**src/rtl/fetch_sequencer_16bit.sv**
```systemverilog
// Instruction fetch sequencer: owns the PC, issues one-at-a-time imem requests,
// hands fetched words to decode, and handles redirect, halt and timeout fault.
module fetch_sequencer_16bit #(
    parameter int unsigned          ADDR_W   = 16,
    parameter int unsigned          INSTR_W  = 16,
    parameter logic [ADDR_W-1:0]    RESET_PC = 16'h0000,
    parameter int unsigned          PC_STEP  = 1,
    parameter int unsigned          MAX_WAIT = 8
) (
    input  logic               clk,
    input  logic               reset,
    output logic               imem_req,
    output logic [ADDR_W-1:0]  imem_addr,
    input  logic               imem_ack,
    input  logic [INSTR_W-1:0] imem_rdata,
    output logic               instr_valid,
    output logic [INSTR_W-1:0] instr,
    output logic [ADDR_W-1:0]  instr_pc,
    input  logic               decode_ready,
    input  logic               redirect,
    input  logic [ADDR_W-1:0]  redirect_pc,
    input  logic               halt,
    output logic [ADDR_W-1:0]  PC,
    output logic               fetch_fault
);

    localparam int unsigned CNT_W = $clog2(MAX_WAIT + 1);

    typedef enum logic [2:0] {
        IDLE   = 3'd0,
        FETCH  = 3'd1,
        VALID  = 3'd2,
        HALTED = 3'd3,
        FAULT  = 3'd4
    } state_e;

    state_e             state_q, state_d;
    logic [ADDR_W-1:0]  pc_q, pc_d;
    logic [ADDR_W-1:0]  target_q, target_d;
    logic [INSTR_W-1:0] instr_q, instr_d;
    logic [ADDR_W-1:0]  instr_pc_q, instr_pc_d;
    logic [CNT_W-1:0]   wait_cnt_q, wait_cnt_d;
    logic               kill_q, kill_d;

    always_ff @(posedge clk) begin
        if (reset) begin
            state_q    <= IDLE;
            pc_q       <= RESET_PC;
            target_q   <= '0;
            instr_q    <= '0;
            instr_pc_q <= '0;
            wait_cnt_q <= '0;
            kill_q     <= 1'b0;
        end else begin
            state_q    <= state_d;
            pc_q       <= pc_d;
            target_q   <= target_d;
            instr_q    <= instr_d;
            instr_pc_q <= instr_pc_d;
            wait_cnt_q <= wait_cnt_d;
            kill_q     <= kill_d;
        end
    end

    always_comb begin
        state_d    = state_q;
        pc_d       = pc_q;
        target_d   = target_q;
        instr_d    = instr_q;
        instr_pc_d = instr_pc_q;
        wait_cnt_d = wait_cnt_q;
        kill_d     = kill_q;

        unique case (state_q)
            IDLE: begin
                state_d = halt ? HALTED : FETCH;
            end
            FETCH: begin
                if (imem_ack) begin
                    wait_cnt_d = '0;
                    if (kill_q || redirect) begin
                        // Stale word: drop it and refetch from the newest target
                        pc_d   = redirect ? redirect_pc : target_q;
                        kill_d = 1'b0;
                    end else begin
                        instr_d    = imem_rdata;
                        instr_pc_d = pc_q;
                        pc_d       = pc_q + ADDR_W'(PC_STEP);
                        state_d    = VALID;
                    end
                end else begin
                    if (redirect) begin
                        target_d = redirect_pc;
                        kill_d   = 1'b1;
                    end
                    wait_cnt_d = wait_cnt_q + CNT_W'(1);
                    if (wait_cnt_q == CNT_W'(MAX_WAIT - 1)) begin
                        state_d = FAULT;
                    end
                end
            end
            VALID: begin
                if (redirect) begin
                    pc_d = redirect_pc;
                end
                if (decode_ready) begin
                    state_d = halt ? HALTED : FETCH;
                end else if (redirect) begin
                    state_d = FETCH;
                end
            end
            HALTED: begin
                if (redirect) begin
                    pc_d = redirect_pc;
                end
                if (!halt) begin
                    state_d = FETCH;
                end
            end
            FAULT: begin
                state_d = FAULT;
            end
            default: begin
                state_d = FAULT;
            end
        endcase
    end

    // Moore outputs decoded from registered state only
    assign imem_req    = (state_q == FETCH);
    assign imem_addr   = pc_q;
    assign instr_valid = (state_q == VALID);
    assign instr       = instr_q;
    assign instr_pc    = instr_pc_q;
    assign PC          = pc_q;
    assign fetch_fault = (state_q == FAULT);

endmodule
```
**config.mk**
```make
export PLATFORM = ihp-sg13g2
export DESIGN_NAME = fetch_sequencer_16bit
export DESIGN_NICKNAME = d
export VERILOG_FILES = /design/src/rtl/fetch_sequencer_16bit.sv
export SDC_FILE = /design/constraint.sdc
export NUM_CORES = 1
export LEC_CHECK = 0
export ABC_CLOCK_PERIOD_IN_PS = 2260
export BUFFER_PORTS_ARGS = -buffer_cell sg13g2_buf_2
export CAP_MARGIN = 0
export CORE_ASPECT_RATIO = 0.9
export CORE_UTILIZATION = 36
export DETAILED_ROUTE_END_ITERATION = 8
export PLACE_DENSITY = 0.57
export RECOVER_POWER = 50
export SLEW_MARGIN = 20
export SYNTH_ARGS = -nofsm -noshare
export SYNTH_HDL_FRONTEND = slang
export SYNTH_SLANG_ARGS = --single-unit
```
**constraint.sdc**
```tcl
create_clock -name clk -period 2.26 [get_ports clk]
set_clock_uncertainty 0.15 [all_clocks]
set_input_delay 0.565 -clock clk [delete_from_list [all_inputs] [get_ports clk]]
set_output_delay 0.565 -clock clk [all_outputs]
set_load 0.03 [all_outputs]
```
=== Word-level counts from Yosys, hierarchy flattened ===
Index checks and enable logic that the tools add are counted.

* Flip-flop bits (word level): 72
* Input port bits: 38
* Output and inout port bits: 67
* Logic and storage cells: 50

* Add/sub/neg operators: 2
* Equality and inequality tests: 12
* Muxes and demuxes: 17
* Bitwise operators: 2
* Reductions and logical operators: 10

{| class="wikitable"
|+ Operator list
! cell !! count
|-
| two-way mux 16 bit || 4
|-
| case mux 16 bit (2 select lines) || 1
|-
| two-way mux 3 bit || 6
|-
| adder 16 x 1 -> 16 bit, second input constant || 1
|-
| case mux 3 bit (4 select lines) || 1
|-
| AND reduction 3 bit || 3
|-
| equality test 3 x 2 -> 1 bit, second input constant || 2
|-
| inequality test 2 x 1 -> 1 bit, second input constant || 3
|-
| inequality test 3 x 1 -> 1 bit, second input constant || 2
|-
| adder 4 x 1 -> 4 bit, second input constant || 1
|-
| equality test 4 x 3 -> 1 bit, second input constant || 1
|-
| two-way mux 4 bit || 1
|-
| AND reduction 4 bit || 1
|-
| nonzero test 2 bit || 2
|-
| equality test 3 x 1 -> 1 bit, second input constant || 1
|-
| equality test 3 bit, second input constant || 1
|-
| logical NOT 3 bit || 1
|-
| two-way mux 1 bit || 3
|-
| inequality test 3 bit, second input constant || 1
|-
| two-way mux 2 bit || 1
|-
| inequality test 2 bit, second input constant || 1
|-
| NOT 1 bit || 2
|-
| AND reduction 2 bit || 1
|-
| OR reduction 2 bit || 1
|-
| logical OR 1 bit || 1
|}

=== Depth between registers and ports, before layout ===
Gate-level depths: netlist of the first run.

* Word-level depth: 4
* Gate-level depth with buffers: 7
* Depth with buffers taken out: 6

=== Least setup slack after synthesis of the first run ===
OpenSTA, ideal clock, no wires.

* Kind: register to register
* Start point: register pc_q[0] (netlist: PC[0])
* End point: register pc_q[15] (netlist: PC[15])
* Library setup time: 138 ps
* Arrival: 1235 ps
* Data required time: 1972 ps
* Path slack: 737 ps
* Stages on the path, launching flop included: 6
* Cells stage by stage: dfrbpq_1 nand4_1 nor4_2 nand2_2 xor2_1 a221oi_1

* Longest elaborated chain between the ends: 4

{| class="wikitable"
|+ RTL lines
! what !! RTL line !! text
|-
| from (decl) || 38 || <nowiki>logic [ADDR_W-1:0] pc_q, pc_d;</nowiki>
|-
| from (signal assigned) || 56 || <nowiki>pc_q <= pc_d;</nowiki>
|-
| adder 16 x 1 -> 16 bit || 88 || <nowiki>pc_d = pc_q + ADDR_W'(PC_STEP);</nowiki>
|-
| two-way mux 16 bit || 81 || <nowiki>if (kill_q || redirect) begin</nowiki>
|-
| two-way mux 16 bit || 79 || <nowiki>if (imem_ack) begin</nowiki>
|-
| case mux 16 bit (2 select lines) || 74 || <nowiki>unique case (state_q)</nowiki>
|}

No other way between the ends. The select of a mux whose other input is x is not followed.
A chain may end at the register's enable or synchronous reset.

=== Worst setup path after layout of the first run ===
* Start point: register state_q[0]
* End point: output port imem_req

* Longest elaborated chain between the ends: 1

{| class="wikitable"
|+ RTL lines
! what !! RTL line !! text
|-
| from (decl) || 37 || <nowiki>state_e state_q, state_d;</nowiki>
|-
| from (signal assigned) || 55 || <nowiki>state_q <= state_d;</nowiki>
|-
| equality test 3 x 1 -> 1 bit || 130 || <nowiki>assign imem_req = (state_q == FETCH);</nowiki>
|-
| to (decl) || 12 || <nowiki>output logic imem_req,</nowiki>
|}

No other way between the ends.

==> results.json, run 1 <==
{
  "run_status": "complete, but fails checks",
  "violations": "max-fanout violations",
  "holdBufCountCts": 0,
  "drcViolationCount": 0,
  "cts_setup_buffers": 0,
  "peakVddDrop_mv": 5.47,
  "netlist_area_um2": 7070,
  "vias": 3596,
  "gp_congestion": 0.497,
  "drive_above_1_share": 0.110,
  "fin_cells": 674,
  "antenna_found_initial": 0,
  "reg2reg_slack_ns": 0.56,
  "critPathSlowestCell": "dfrbpq_1",
  "dp_cells": 649,
  "synth.largest_area_cell": "dfrbpq_1",
  "layout_commonest_cell": "nand2_1",
  "final_area_um2": 9220,
  "drt-vias-per-instance": 5.34,
  "fmax_mhz": 521,
  "dieWidth_um": 183,
  "insertion_delay_ns": 0.29,
  "end_kind": "output port",
  "ys_seq_area_frac": 0.499,
  "cp.arrival_ns": 1.21,
  "avgSynthCellArea_um2": 14.9,
  "max_slew_margin": 0.821,
  "dr.pass1.iters": 4,
  "die_y_um": 168,
  "netlist_instances": 474,
  "path_cells": "nor2b_1 > nand2_1 > inv_1 > buf_2",
  "clock-sinks": 72,
  "drv_slew": 0,
  "synth-seq-cells": 72,
  "required_ns": 1.54,
  "wl_metal2_um": 8260,
  "grt_pass1_wl_um": 24600,
  "path_class": "reg -> out",
  "ios": 105,
  "insertedDiodeCount": 0,
  "grt_max_degree": 17,
  "synth_top_area_share": 0.499,
  "power_mw": 3.77,
  "dr_wl_metal3_um": 6900,
  "worstPathMaxFanout": 8,
  "fin_util": 0.487,
  "area_growth_pct": 30.3,
  "ys_warn_count": 1,
  "path_clk_slew_ns": 0.03,
  "powerDensity_nw_per_um2": 409,
  "coreArea_um2": 18900,
  "dr_wl_metal4_um": 97,
  "min_path_type": "reg -> reg",
  "rsz0062_at_grt": "no",
  "grt_overflow": 0,
  "cts_resized": 0,
  "finalCritPeriodShare": 0.850,
  "final-setup-viol-count": 0,
  "h-tree-depth": 4,
  "dp_worst_setup_slack_ns": 0.368,
  "postPlaceCellArea_um2": 8530,
  "dr.first_iter.drc_count": 102,
  "dpl.hpwl_um": 12000,
  "first_global_vias": 3859,
  "synth_area_leaders": "dfrbpq_1, nand2_1, a21oi_1, buf_1, o21ai_1",
  "ctsLongestPathBuffers": 2,
  "track_usage": 0.0697,
  "nWellTaps": 0,
  "finalHoldViolCount": 0,
  "max_slew.worst_pin.slew_ns": 0.449,
  "cts_root_buf": "buf_8",
  "cts_made_buffers": 17,
  "setup_slack_ns": 0.339,
  "dieArea_um2": 30700,
  "fin_setup_tns_ns": 0,
  "drtAntennaViolNets": 0,
  "setup.worst_path.start_class": "flop",
  "cts_tree": "built",
  "leakage_nw": 639,
  "portBuffers": 104,
  "detail_route.wl_per_cell_um": 22.6,
  "final_cell_mix": "nand2_1, buf_1, a21oi_1",
  "yosysUniqueCellTypes": 33,
  "slowest_delay_ns": 0.26,
  "maxCapViolCount": 0,
  "final_nets": 706,
  "final.min_clock_period_ns": 1.92,
  "routed_wl_um": 15300,
  "start_util": 0.374,
  "rows": 34,
  "hold_slack_ns": 0.145,
  "drv_fanout": 1
}
## where the power goes
part	internal, mW	switching, mW	total (mW)
logic	0.132	0.262	0.394
registers	1.81	0.0436	1.85
clock network	1.07	0.456	1.52
total	3.01	0.761	3.77
## cell usage after synthesis
cell        n
nand3b_1    2
buf_4       1
nor2_2      2
nor3_1     12
or3_1       2
a221oi_1    8
xor2_1      1
buf_2       5
nor3_2      1
nand4_1     4
nand3_1    16
dfrbpq_1   72
and4_1      1
and3_1      2
inv_1      20
mux2_1      4
o21ai_1    24
nor2_1      9
nor2b_1     8
tiehi       1
buf_1      38
a22oi_1     2
nand2b_1    5
xnor2_1    10
buf_8       1
a21o_1      5
nand2_2     2
a21oi_1    80
or2_1       6
nor4_2      3
nor4_1      2
and2_1      8
nand2_1   117
## layer usage
layer / track usage / vias to the layer above / share of wire
Metal5: 0 / - / 0
Metal4: 0 / 0 / 0.0064
Metal3: 0.116 / 29 / 0.45
Metal2: 0.168 / 1612 / 0.54
Metal1: - / 1955 / -
## final cells by class
class / count / area [um^2]
clock inverter: 8 / 43.5
fill: 1189 / 9720
tie: 72 / 523
timing repair buffer: 149 / 1200
sequential: 72 / 3530
inverter: 20 / 109
multi-input combinational: 336 / 3060
clock buffer: 17 / 749
## logic make-up (layout without fill, tap and decap cells)
kind of cell / Yosys count / in the layout / share of synthesized area
xor+xnor: 11 / 11 / 0.0226
flops: 72 / 72 / 0.499
compound gates: 119 / 119 / 0.162
other cells: 1 / 72 / 0.00103
buf+inv: 65 / 194 / 0.0662
mux: 4 / 4 / 0.0103
simple gates: 202 / 202 / 0.240
## state kept, by name, summed over array words and instances, names as in the netlist
name	cells
PC	16
instr	16
instr_pc	16
kill_q	1
state_q	3
target_q	16
wait_cnt_q	4
## worst max-delay path, delay by kind of cell, from the launching register on
kind	cells	cell delay [ns]
buffers and inverters	2	0.32
DFF	1	0.26
and+or+nand+nor	2	0.34
## worst paths after layout
check / endpoint / cells after the start / startpoint
max reg2reg: instr_pc[1] / 7 / state_q[0]
min reg2reg: instr_pc[12] / 2 / instr_pc[12]
min: instr_pc[12] / 2 / instr_pc[12]
max: imem_req / 4 / state_q[0]
(Power assumes the default switching activity.)
==> inputs of run 2 (changes only) <==
- ABC_AREA: not set -> 1
- ABC_CLOCK_PERIOD_IN_PS: 2260 -> 1960
- clock period: 2.26 -> 1.96 ns (I/O delays scaled with it)
==> run 2 against run 1 <==
The run still ends with max-fanout violations unresolved. Hold slack got worse by 0.013 ns. Combinational power rose to 2.7 times the previous value. Synthesized cell count decreased by 0.42%. Cell area is 1.5% lower. Die area is 2.3% lower. Routed wire length down 2.5%. Critical path type is now reg -> reg. Largest power group unchanged. Highest routed layer unchanged.
==> results.json, run 2 <==
{
  "run_status": "complete, but fails checks",
  "violations": "max-fanout violations",
  "cts_setup_buffers": 0,
  "p_clk_frac": 0.335,
  "layout_commonest_cell": "buf_1",
  "dp_worst_setup_slack_ns": 0.217,
  "r2r_cells": 10,
  "holdBufCountCts": 0,
  "comb_power_share": 0.202,
  "fin_util": 0.488,
  "drcViolationCount": 0,
  "ctsLongestPathBuffers": 2,
  "drv_fanout": 1,
  "rsz0062_at_grt": "no",
  "final_nets": 713,
  "first_global_vias": 3658,
  "synth_top_area_share": 0.513,
  "max_slew_margin": 0.906,
  "grt_overflow": 0,
  "start_util": 0.369,
  "r2r_start": "PC[2]",
  "insertion_delay_ns": 0.29,
  "finalCritPeriodShare": 0.886,
  "leakage_nw": 635,
  "cp.arrival_ns": 1.75,
  "critPathSlowestCell": "dfrbpq_1",
  "reg2reg_to": "PC[15]",
  "min_to": "instr_pc[10]",
  "dieWidth_um": 181,
  "path_cells": "inv_1 > nor3_2 > nand4_1 > nor3_2 > nand4_1 > nor3_2 > nand3_1 > nand3_1 > nand2_1 > a21oi_2",
  "path_clk_slew_ns": 0.03,
  "synth_most_common_cell": "a21oi_1",
  "p_sw_frac": 0.267,
  "coreArea_um2": 18600,
  "peakVddDrop_mv": 10.3,
  "max_slew.worst_pin.slew_ns": 0.235,
  "antenna_found_initial": 0,
  "track_usage": 0.0674,
  "ys_seq_area_frac": 0.513,
  "seq_power_share": 0.463,
  "netlist_instances": 472,
  "final-setup-viol-count": 0,
  "dr_wl_metal4_um": 215,
  "crit_top_cell": "nor3_2",
  "fin_setup_tns_ns": 0,
  "finalHoldViolCount": 0,
  "wl_metal2_um": 7430,
  "vias": 3612,
  "worstPathMaxFanout": 5,
  "ys_warn_count": 1,
  "drt-vias-per-instance": 5.30,
  "area_growth_pct": 32.3,
  "drtAntennaViolNets": 0,
  "path_delay_family": "simple AND/OR/NAND/NOR gates",
  "holdPathStages": 2,
  "synth_common_cells": "a21oi_1, o21ai_1, dfrbpq_1",
  "setup_slack_ns": 0.224,
  "avgSynthCellArea_um2": 14.6,
  "final_cell_mix": "buf_1, a21oi_1, o21ai_1",
  "path_class": "reg -> reg",
  "end_kind": "flop",
  "setup.worst_path.start_class": "flop",
  "synth-seq-cells": 72,
  "h-tree-depth": 4,
  "dpl.hpwl_um": 12000,
  "internal_power_mw": 3.85,
  "routed_wl_um": 14900,
  "grt_pass1_wl_um": 23300,
  "insertedDiodeCount": 0,
  "rows": 34,
  "drive_above_1_share": 0.115,
  "powerDensity_nw_per_um2": 578,
  "synth.largest_area_cell": "dfrbpq_1",
  "dr.first_iter.drc_count": 204,
  "die_y_um": 166,
  "required_ns": 1.98,
  "synth_area_leaders": "dfrbpq_1, a21oi_1, o21ai_1, inv_1, buf_1",
  "final.min_clock_period_ns": 1.74,
  "cts_root_buf": "buf_8",
  "slowest_delay_ns": 0.21,
  "min_path_type": "reg -> reg",
  "min_from": "instr_pc[10]",
  "dr.pass1.iters": 4,
  "ios": 105,
  "cts_tree": "built",
  "netlist_area_um2": 6870,
  "clock-sinks": 72,
  "reg2reg_slack_ns": 0.22,
  "dieArea_um2": 30000,
  "yosysUniqueCellTypes": 25,
  "fmax_mhz": 576,
  "grt_max_degree": 17,
  "power_switching_mw": 1.40,
  "dr_wl_metal3_um": 7240,
  "path_buf_inv": 1,
  "synthFlopType": "dfrbpq_1",
  "gp_congestion": 0.533,
  "drv_slew": 0,
  "detail_route.wl_per_cell_um": 21.9,
  "cts_made_buffers": 17,
  "cts_resized": 0,
  "portBuffers": 104,
  "nWellTaps": 0,
  "maxCapViolCount": 0,
  "highest_layer": "Metal4"
}
## run 2: logic make-up (layout without fill, tap and decap cells)
logic type,Yosys count,after routing,share of synthesized area
AOI/OAI and AO/OA,195,195,0.264
buffers and inverters,113,251,0.105
and+or+nand+nor,86,86,0.106
DFF,72,72,0.513
xor gates and xnor gates,5,5,0.0106
other,1,72,0.00106
## run 2: routing by layer
layer   vias up  global-route usage
Metal5        -                   0
Metal4        0                   0
Metal3       46               0.118
Metal2     1604               0.155
Metal1     1962                   -
## run 2: worst reg2reg max path: cells and delay by family (launching register included)
family / cells / stage delay (ns)
buffers and inverters: 1 / 0.08
DFF: 1 / 0.21
and+or+nand+nor: 8 / 1.10
AOI/OAI and AO/OA: 1 / 0.06
## run 2: worst max-delay path by stage
stage          startpoint  endpoint  slack (ns)  depth (start not counted)
2_1_floorplan       PC[0]    PC[15]        0.18                         11
3_3_place_gp     redirect  instr[1]        0.27                          7
3_5_place_dp     imem_ack     PC[6]        0.22                          8
4_1_cts             PC[2]    PC[15]        0.22                         11
5_1_grt        state_q[1]     PC[5]        0.03                         11
6_report            PC[2]    PC[15]        0.22                         10
## run 2: power groups by stage
stage                     clock, mW  combinational (mW)  sequential, mW
final                          1.76                1.06            2.43
after global routing           1.85                1.17            2.46
after CTS                      1.80                1.12            2.44
after detailed placement          0                1.11            2.46
after global placement            0                1.11            2.45
after floorplan                   0               0.611            2.56
## run 2: area by class of cell
type	instances	area [um^2]
clock buffers	17	749
clock inverters	8	43.5
fillers	1159	9550
inverters	68	370
multi-input cells	286	2610
flip-flops and latches	72	3530
tie cells	72	523
repair buffers	158	1260
## run 2: through the flow
| step | cells | total power [mW] | instance area, um^2 | hold WS (ns) |
|---|---|---|---|---|
| after global placement | 656 | 3.57 | 8400 | 0.126 |
| after floorplan | 543 | 3.17 | 7380 | 0.118 |
| after CTS | 681 | 5.36 | 9200 | 0.136 |
| after global routing | 681 | 5.48 | 9080 | 0.151 |
| final | 681 | 5.25 | 9080 | 0.132 |
| after detailed placement | 656 | 3.57 | 8400 | 0.128 |
==> inputs of run 3 (changes only) <==
- CORE_MARGIN: not set -> 17
- GPL_TIMING_DRIVEN: not set -> 0
- MAX_ROUTING_LAYER: not set -> Metal4
==> run 3 against run 2 <==
The run still ends with max-fanout violations unresolved. Cell area rose by 2.8%. Power rose by 2.5%. Via count rose by 8.0%.
==> results.json, run 3 (synthesis gave the netlist of run 2 again) <==
{
  "run_status": "complete, but fails checks",
  "violations": "max-fanout violations",
  "insertion_delay_ns": 0.30,
  "cts_root_buf": "buf_8",
  "final-setup-viol-count": 0,
  "postPlaceCellArea_um2": 8540,
  "rsz0062_at_grt": "no",
  "fmax_mhz": 543,
  "clock-sinks": 72,
  "grt_overflow": 0,
  "drv_fanout": 1,
  "dp_cells": 677,
  "slowest_delay_ns": 0.23,
  "path_class": "reg -> out",
  "antenna_found_initial": 0,
  "dieArea_um2": 29600,
  "portBuffers": 102,
  "final_cell_mix": "buf_1, a21oi_1, o21ai_1",
  "crit_top_cell": "buf_4",
  "cp.arrival_ns": 1.20,
  "powerDensity_nw_per_um2": 576,
  "layout_commonest_cell": "buf_1",
  "drt-vias-per-instance": 5.50,
  "end_kind": "output port",
  "min_path_type": "reg -> reg",
  "p_sw_frac": 0.270,
  "insertedDiodeCount": 0,
  "drtAntennaViolNets": 0,
  "max_slew.worst_pin.slew_ns": 0.225,
  "rows": 34,
  "drive_above_1_share": 0.118,
  "start_util": 0.369,
  "area_growth_pct": 36.0,
  "dp_worst_setup_slack_ns": -0.260,
  "leakage_nw": 625,
  "h-tree-depth": 4,
  "final_area_um2": 9340,
  "nWellTaps": 0,
  "setup.worst_path.start_class": "flop",
  "final_nets": 741,
  "routed_wl_um": 17000,
  "p_clk_frac": 0.324,
  "fin_setup_tns_ns": 0,
  "final.min_clock_period_ns": 1.84,
  "finalCritPeriodShare": 0.940,
  "cts_tree": "built",
  "max_slew_margin": 0.910,
  "cts_made_buffers": 17,
  "drcViolationCount": 0,
  "holdBufCountCts": 0,
  "finalHoldViolCount": 0,
  "path_cells": "nand2_2 > nor2_2 > buf_4 > buf_1 > buf_4 > buf_2",
  "internal_power_mw": 3.93,
  "seq_power_share": 0.454,
  "fin_cells": 709,
  "grt_pass1_wl_um": 25900,
  "first_global_vias": 3872,
  "dr.pass1.iters": 4,
  "dieWidth_um": 180,
  "r2r_start": "state_q[1]",
  "detail_route.wl_per_cell_um": 24.0,
  "die_y_um": 165,
  "ios": 105,
  "required_ns": 1.32,
  "dr.first_iter.drc_count": 245,
  "peakVddDrop_mv": 6.86,
  "comb_power_share": 0.221,
  "grt_max_degree": 17,
  "ctsLongestPathBuffers": 2,
  "track_usage": 0.109,
  "critPathSlowestCell": "dfrbpq_1",
  "cp-startpoint": "state_q[0]",
  "dpl.hpwl_um": 13700,
  "min_from": "instr[8]",
  "worstPathMaxFanout": 8,
  "setup_slack_ns": 0.118,
  "maxCapViolCount": 0,
  "power_switching_mw": 1.45,
  "vias": 3901,
  "coreArea_um2": 18600,
  "drv_slew": 0,
  "gp_congestion": 0.609,
  "path_clk_slew_ns": 0.03
}
-- run 3: final timing paths --
path              endpoint  slack (ns)  cells after the start
setup reg to reg    PC[10]        0.17                     15
hold reg to reg   instr[8]        0.13                      2
hold / removal    instr[8]        0.13                      2
setup / recovery  imem_req        0.12                      6
-- run 3: cell type report --
type                    count  area, um^2
flip-flops and latches     72        3530
inverters                  68         374
plain buffers              45         352
repair buffers            141        1150
multi-input cells         286        2620
clock inverters             8        43.5
clock buffers              17         749
fillers                  1141        9290
tie cells                  72         523
-- run 3: critical path, delay by kind of cell (launching register included) --
family	cells	cell delay, ns
buffers and inverters	4	0.52
and+or+nand+nor	2	0.16
DFF	1	0.23
-- run 3: repair_timing --
item                                    4_1_cts  5_1_grt
endpoints found under the setup margin       26       24
setup buffers                                 4        3
resized for setup                            10        9
pin swaps                                     2        3
-- run 3: per-stage QoR --
stage / util / hold WS, ns / total power [mW]
6_report: 0.501 / 0.134 / 5.38
5_1_grt: 0.501 / 0.144 / 5.63
4_1_cts: 0.504 / 0.136 / 5.44
3_5_place_dp: 0.459 / 0.128 / 3.65
3_3_place_gp: 0.446 / 0.125 / 3.58
2_1_floorplan: - / 0.118 / 3.17
-- run 3: layer usage --
layer	part of all wire	global-route usage	vias up	wire, um
Metal1	-	-	2023	-
Metal2	0.51	0.201	1754	8720
Metal4	0.043	0.00185	0	728
Metal3	0.44	0.121	124	7560
Metal5	0	-	-	0
-- run 3: power groups by stage --
stage	Clock, mW	Combinational, mW	Sequential (mW)
after floorplan	0	0.611	2.56
after global placement	0	1.13	2.46
after detailed placement	0	1.19	2.46
after CTS	1.77	1.22	2.45
after global routing	1.84	1.31	2.47
final	1.75	1.19	2.44
